## config.mk

```make
export PLATFORM = ihp-sg13g2
export DESIGN_NAME = wb_write_arbiter
export DESIGN_NICKNAME = d
export VERILOG_FILES = /design/src/rtl/wb_write_arbiter.sv
export SDC_FILE = /design/constraint.sdc
export NUM_CORES = 1
export LEC_CHECK = 0
export BUFFER_PORTS_ARGS = -buffer_cell sg13g2_buf_4
export CORE_ASPECT_RATIO = 1.2
export CORE_UTILIZATION = 58
export DETAILED_ROUTE_END_ITERATION = 7
export PLACE_DENSITY = 0.82
export SYNTH_ARGS = -nofsm -noshare
export SYNTH_HDL_FRONTEND = slang
export SYNTH_SLANG_ARGS = --single-unit
```

## constraint.sdc

```tcl
create_clock -name clk -period 1.7 [get_ports clk]
set_input_delay 0.34 -clock clk [delete_from_list [all_inputs] [get_ports clk]]
set_output_delay 0.34 -clock clk [all_outputs]
set_load 0.1 [all_outputs]
```

## src/rtl/wb_write_arbiter.sv

```systemverilog
// wb_write_arbiter
//   Single write-port master for the 32 x XLEN integer register file.
//   Merges the in-order pipeline writeback (priority) with a long-latency
//   result stream buffered in a DEPTH-entry FIFO. It also reports per-source
//   "pending write" flags that the hazard unit uses to stall dependent reads.
//   Writes to x0 from either source are dropped. A pipeline write to x0 is
//   treated as an idle cycle, so the FIFO can drain during it.
//
//   Optional feature macro: WB_ARB_STARVE_CNT_EN
//     Adds output starve_cnt, a saturating count of the cycles in which queued
//     long-latency results were held back by a valid pipeline write.
module wb_write_arbiter #(
    parameter int unsigned XLEN  = 64,
    parameter int unsigned DEPTH = 4,
    parameter int unsigned CW    = $clog2(DEPTH + 1)
) (
    input  logic            clk,
    input  logic            reset,
    // pipeline writeback, always accepted
    input  logic            pipe_we,
    input  logic [4:0]      pipe_rd,
    input  logic [XLEN-1:0] pipe_data,
    // long-latency result stream
    input  logic            ll_valid,
    output logic            ll_ready,
    input  logic [4:0]      ll_rd,
    input  logic [XLEN-1:0] ll_data,
    // register file write port
    output logic            rf_we,
    output logic [4:0]      rf_rd,
    output logic [XLEN-1:0] rf_wdata,
    // hazard queries
    input  logic [4:0]      rs1,
    input  logic [4:0]      rs2,
    output logic            rs1_pending,
    output logic            rs2_pending,
    output logic [CW-1:0]   fifo_count
`ifdef WB_ARB_STARVE_CNT_EN
    ,
    output logic [31:0]     starve_cnt
`endif
);

    localparam int unsigned PW = $clog2(DEPTH);

    // FIFO storage. Only the valid bits need a reset. The payload is
    // qualified by those bits everywhere it is used.
    logic [4:0]      ent_rd   [DEPTH];
    logic [XLEN-1:0] ent_data [DEPTH];
    logic [DEPTH-1:0] ent_valid;
    logic [PW-1:0]   head;
    logic [PW-1:0]   tail;
    logic [CW-1:0]   count;

    logic pipe_sel;
    logic do_pop;
    logic do_push;
    logic rs1_hit;
    logic rs2_hit;

    // Acceptance depends only on the registered count. A pop in the same
    // cycle does not free a slot until the next cycle.
    assign ll_ready   = (count < CW'(DEPTH));
    assign fifo_count = count;

    // Issue and handshake decisions for this cycle.
    always_comb begin
        pipe_sel = pipe_we && (pipe_rd != 5'd0);
        do_pop   = !pipe_sel && (count != '0);
        do_push  = ll_valid && ll_ready && (ll_rd != 5'd0);
    end

    // FIFO payload write at the tail. The payload is not reset.
    always_ff @(posedge clk) begin
        if (do_push) begin
            ent_rd[tail]   <= ll_rd;
            ent_data[tail] <= ll_data;
        end
    end

    // FIFO control: valid bits, pointers and occupancy.
    always_ff @(posedge clk) begin
        if (reset) begin
            ent_valid <= '0;
            head      <= '0;
            tail      <= '0;
            count     <= '0;
        end else begin
            // push requires count < DEPTH and pop requires count > 0, so
            // head and tail never name the same slot when both fire
            if (do_push) begin
                ent_valid[tail] <= 1'b1;
                tail            <= tail + PW'(1);
            end
            if (do_pop) begin
                ent_valid[head] <= 1'b0;
                head            <= head + PW'(1);
            end
            case ({do_push, do_pop})
                2'b10:   count <= count + CW'(1);
                2'b01:   count <= count - CW'(1);
                default: count <= count;
            endcase
        end
    end

    // Registered write port. The pipeline has priority, then the FIFO head.
    always_ff @(posedge clk) begin
        if (reset) begin
            rf_we    <= 1'b0;
            rf_rd    <= '0;
            rf_wdata <= '0;
        end else if (pipe_sel) begin
            rf_we    <= 1'b1;
            rf_rd    <= pipe_rd;
            rf_wdata <= pipe_data;
        end else if (do_pop) begin
            rf_we    <= 1'b1;
            rf_rd    <= ent_rd[head];
            rf_wdata <= ent_data[head];
        end else begin
            rf_we    <= 1'b0;
        end
    end

    // Match both source queries against every queued destination.
    always_comb begin
        rs1_hit = 1'b0;
        rs2_hit = 1'b0;
        for (int unsigned i = 0; i < DEPTH; i++) begin
            if (ent_valid[i] && (ent_rd[i] == rs1)) rs1_hit = 1'b1;
            if (ent_valid[i] && (ent_rd[i] == rs2)) rs2_hit = 1'b1;
        end
    end

    // Pending = queued in FIFO or landing at the coming edge; x0 never pends.
    always_comb begin
        rs1_pending = (rs1 != 5'd0) && (rs1_hit || (rf_we && (rf_rd == rs1)));
        rs2_pending = (rs2 != 5'd0) && (rs2_hit || (rf_we && (rf_rd == rs2)));
    end

`ifdef WB_ARB_STARVE_CNT_EN
    // Count cycles where queued results lose arbitration. The count saturates.
    always_ff @(posedge clk) begin
        if (reset) begin
            starve_cnt <= '0;
        end else if (pipe_sel && (count != '0) && (starve_cnt != '1)) begin
            starve_cnt <= starve_cnt + 32'd1;
        end
    end
`endif

endmodule

```

; ---- Yosys cells after proc, flatten, opt, wreduce, memory -nomap -nowiden
; Memories as Yosys holds them, arrays and structs flattened. A register that Yosys moved wholly into a read port is not among the register bits.
; Index checks and enable logic that the tools add are counted.
[totals]
regBits = 81
ramBits = 276
n_memories = 2
inputBits = 152
output_inout_bits = 76
[memory_table]
columns = memory, words, width, read_ports, rd_clocked_by_memory_dff, wr, line_no
row1 = ent_data, 4, 64, 1, 1, 1, 49  ; logic [XLEN-1:0] ent_data [DEPTH];
row2 = ent_rd, 4, 5, 5, 1, 1, 48  ; logic [4:0] ent_rd [DEPTH];
[op_classes]
order_cmp = 5
mux = 28
n_bitwise = 3
add_sub_neg = 4
reduce_logical = 28
eq_ne = 12
[op_table]
columns = op, count
row1 = 64-bit two-way mux, 2
row2 = 5-bit == test, 10
row3 = 5-bit nonzero test, 4
row4 = 1-bit logical AND, 18
row5 = 1-bit two-way mux, 14
row6 = 4-bit two-way mux, 3
row7 = 5-bit two-way mux, 2
row8 = 2-bit two-way mux, 4
row9 = 2-bit by 3-bit < comparator with 1-bit output (second input constant), 2
row10 = 3-bit one-hot mux with 2 select lines, 1
row11 = 2-bit by 1-bit adder with 2-bit output (second input constant), 2
row12 = 4-bit AND, 1
row13 = 1-bit demux with 2-bit select, 2
row14 = 2-bit by 1-bit greater-or-equal comparator with 1-bit output (second input constant), 2
row15 = 4-bit inverter, 1
row16 = 4-bit bitwise OR, 1
row17 = 2-bit nonzero test, 2
row18 = 3-bit by 1-bit adder with 3-bit output (second input constant), 1
row19 = 3-bit < comparator (second input constant), 1
row20 = 3-bit nonzero test, 1
row21 = 3-bit by 1-bit subtractor with 3-bit output (second input constant), 1
row22 = 2-bit by 1-bit == test with 1-bit output (second input constant), 1
row23 = 2-bit == test (second input constant), 1
row24 = 1-bit logical OR, 2
row25 = 1-bit logical NOT, 1

; ---- Longest topological paths before layout
[logic_depth]
depth_word = 9
ltp_mapped = 9
mapped_depth_nobuf = 5

; ---- Worst setup path before layout
; No wires, ideal clock.
[synth_timing]
path_kind = register to output
start = register rf_rd[4]
end = output rs1_pending
t_arrival_ns = 1.622
path_stages_with_launch = 6
slack_ns = -0.262
path_cell_list = dfrbpq_1 xor2_1 nor4_1 nand3_1 and3_1 a22oi_1
[synth_between]
elab_chain_len = 4
[synth_lines]
columns = element, line_no
row1 = from (decl), 30  ; output logic [4:0] rf_rd,
row2 = from (signal assigned), 115  ; rf_rd <= pipe_rd;
row3 = from (signal assigned), 119  ; rf_rd <= ent_rd[head];
row4 = 5-bit == test, 138  ; rs1_pending = (rs1 != 5'd0) && (rs1_hit || (rf_we && (rf_rd == rs1)));
row5 = 1-bit logical AND, 138
row6 = 1-bit logical OR, 138
row7 = 1-bit logical AND, 138
row8 = to (decl), 35  ; output logic rs1_pending,
; Every way passes these cells.

==> results by group <==
Floorplan
  – Die Wd: 247 um
  – Placeable Area: 53600 sq um
  – Die area: 71700 sq um
  – Initial Util: 0.585
  – Io pins: 228
  – # Taps: 0
  – Chip height: 290 um
  – Site row count: 67

Pwr
  – LEAKAGE: 1200 nW
  – Max VDD drop: 18.5 mV
  – Sw frac: 0.195
  – P_int: 21.2 mW
  – Clock share of power: 0.261
  – Comb power frac: 0.161
  – P per Cell Area: 662 nW/um^2
  – Psw: 5.13 mW
  – Sequential power share: 0.579

Clocking
  – Clock Path Buffers: 3
  – CTS Buf Count: 54
  – CTS Hold Bufs: 0
  – H-tree depth: 3
  – Clk slew on worst S/H paths: 0.03 ns
  – CTS root buf: buf_8
  – TritonCTS clock tree: built
  – CTS Sinks: 359
  – Clock Latency Late Sink: 0.33 ns

Global route
  – Total track usage: 0.108
  – Largest net degree at the start of global routing: 9
  – First-pass GRT wire length: 89.8 mm
  – Initial antenna violation count: 0
  – Grt ovf: 0
  – Vias in the first global route: 11848

STA
  – Worst Max-Slew Pin Slew: 0.440 ns
  – Slew Limit Fails: 0
  – Fmax: 577 MHz
  – Final hold vios: 0
  – Rel. slew slack: 0.824
  – Clk_skew: 0.0126 ns
  – Final setup margin: -0.0341 ns
  – Final setup fails: 1
  – RSZ-0062 raised after global routing: yes
  – Max-fanout violation count: 0
  – Tcrit/Tclk final: 1.02
  – Min cycle time layout: 1.73 ns

Yosys
  – Synthesized cell area: 31400 sq um
  – Distinct cells, synth: 31
  – Synthesized area per cell: 25.7 sq um
  – Post-synthesis sequential area ratio: 0.560
  – Syn Inst Count: 1223
  – Yosys reg bits: 359
  – Warnings, synthesis: 1
  – Main flop type after synthesis: dfrbpq_1

Cells and area
  – Final nets: 2080
  – Finished Cell Area: 39800 sq um
  – Share of layout cells above drive strength 1: 0.203
  – Post-layout util: 0.743
  – Sequential cell area: 17600 sq um
  – Most frequent cells in the layout: tiehi, dfrbpq_1, mux2_1, buf_4, nor2_1
  – FILL cells: 2101
  – Multi-input logic area: 12200 sq um
  – Area grow syn2layout: 26.9%
  – ANT cells: 0
  – Commonest non-fill, non-tap cell in the layout: tiehi

Detailed routing
  – Vias per inst: 5.70
  – Post-route ant nets: 0
  – Total Wirelength: 59.3 mm
  – Vias: 11010
  – Drt pass-1 iters: 5
  – Remaining routing DRC violations: 0
  – Iter 0 DRT Violations: 552
  – WL per Instance: 30.7 um

Setup path
  – Critical path start-end classification: register to output port
  – CP Buf/Inv Count: 2
  – Critical Path RT: 1.36 ns
  – CP arrival: 1.39 ns
  – Max FO, Critical Path: 2
  – Critical path's slowest cell: dfrbpq_2
  – Worst setup SP type: register
  – CP cell instances: xor2_1, nor4_2, nand3_1, and3_1, a22oi_1, buf_2, buf_16
  – Crit end category: output port
  – CP peak stage delay: 0.19 ns
  – Worst path top cell family by delay: simple AND/OR/NAND/NOR gates

Place
  – Dpl hpwl: 46.6 mm
  – Pre-CTS setup slack: 0.0191 ns
  – I/O Buffers: 227
  – Placed cell areas: 37200 sq um
  – Gpl congestion: 0.533

Status
  – Failing checks: setup timing
  – Status: finished, violations left

Min path
  – Hold/Removal Path Class: input port to register

Flow run
  – Total of max-cap violations: 0
[logic make-up after synthesis]
group	Yosys count	synth area share
multiplexers	414	0.284
buffers and inverters	111	0.0534
XOR/XNOR	54	0.0250
AND/OR/NAND/NOR	257	0.0682
other	1	0.000231
flip-flops	359	0.560
AO/OA/AOI/OAI	27	0.00907
[power groups by stage]
| stage | combinational, mW | sequential (mW) | clock (mW) |
|---|---|---|---|
| 6_report | 4.23 | 15.3 | 6.87 |
| 5_1_grt | 4.53 | 15.4 | 7.19 |
| 4_1_cts | 4.20 | 15.3 | 6.91 |
| 3_5_place_dp | 4.10 | 15.3 | 0 |
| 3_3_place_gp | 4.02 | 15.3 | 0 |
| 2_1_floorplan | 2.72 | 15.5 | 0 |
[what timing repair did]
action	in CTS	in global routing
resized for setup	24	4
pin swaps	11	8
setup buffers	7	4
endpoints found under the setup margin	2	2
[synthesized netlist by cell type (10+ instances only)]
cell type | count | share of area
a21oi_1 | 10 | 0.0029
xnor2_1 | 12 | 0.0056
nor2_1 | 141 | 0.033
nor4_1 | 14 | 0.0049
nor3_1 | 69 | 0.020
dfrbpq_1 | 359 | 0.56
nand3_1 | 11 | 0.0032
buf_8 | 25 | 0.019
inv_1 | 12 | 0.0021
buf_4 | 13 | 0.0060
nand2_1 | 10 | 0.0023
xor2_1 | 42 | 0.019
mux4_1 | 69 | 0.084
buf_2 | 23 | 0.0066
mux2_1 | 336 | 0.19
buf_1 | 28 | 0.0065
[worst register-to-register path, stage by stage, from the launching register on]
cell      delay (ns)
dfrbpq_1        0.18
nand2b_1        0.11
a21o_1          0.15
nor3_2          0.29
buf_4           0.24
buf_1           0.14
mux2_1          0.18
[state kept, by name, indices dropped and copies added (netlist names), named ones only]
signal      cells
fifo_count      3
ent_data      256
tail            2
ent_rd         20
rf_we           1
rf_rd           5
head            2
ent_valid       4
rf_wdata       64
[final cells by class]
cell class,instances,share of cell area
flip-flops and latches,359,0.443
multi-input cells,752,0.306
repair buffers,389,0.123
tie cells,359,0.0654
clock buffers,57,0.0600
inverters,13,0.00191
clock inverters,1,0.000137
[per-layer routing]
metal | vias up | share of wire | routed length [um] | GRT usage
Metal1 | 5813 | - | - | -
Metal2 | 5039 | 0.57 | 33800 | 0.283
Metal3 | 156 | 0.41 | 24300 | 0.158
Metal4 | 2 | 0.020 | 1190 | 0.00332
Metal5 | - | 0.00019 | 11 | 0
[final timing paths]
path,end,cells after the start,startpoint,slack [ns]
max reg2reg,ent_data[1][56]$_DFFE_PP_,6,fifo_count[2]$_SDFFE_PP0P_,0.28
max,rs1_pending,7,ent_rd[2][1]$_DFFE_PP_,-0.03
min reg2reg,ent_data[1][57]$_DFFE_PP_,1,ent_data[1][57]$_DFFE_PP_,0.31
min,rf_rd[2]$_SDFFE_PP0P_,2,reset,0.19
[per-stage QoR]
| step | setup TNS (ns) | cells | power [mW] | hold slack [ns] |
|---|---|---|---|---|
| detailed placement | 0 | 1861 | 19.4 | 0.309 |
| global route | -0.236 | 1930 | 27.2 | 0.162 |
| floorplan | -0.238 | 1581 | 18.2 | 0.296 |
| global placement | 0 | 1861 | 19.3 | 0.308 |
| finish | -0.0341 | 1930 | 26.4 | 0.192 |
| CTS | -0.0398 | 1926 | 26.4 | 0.169 |
No activity file was read; power rests on OpenSTA's default activity.
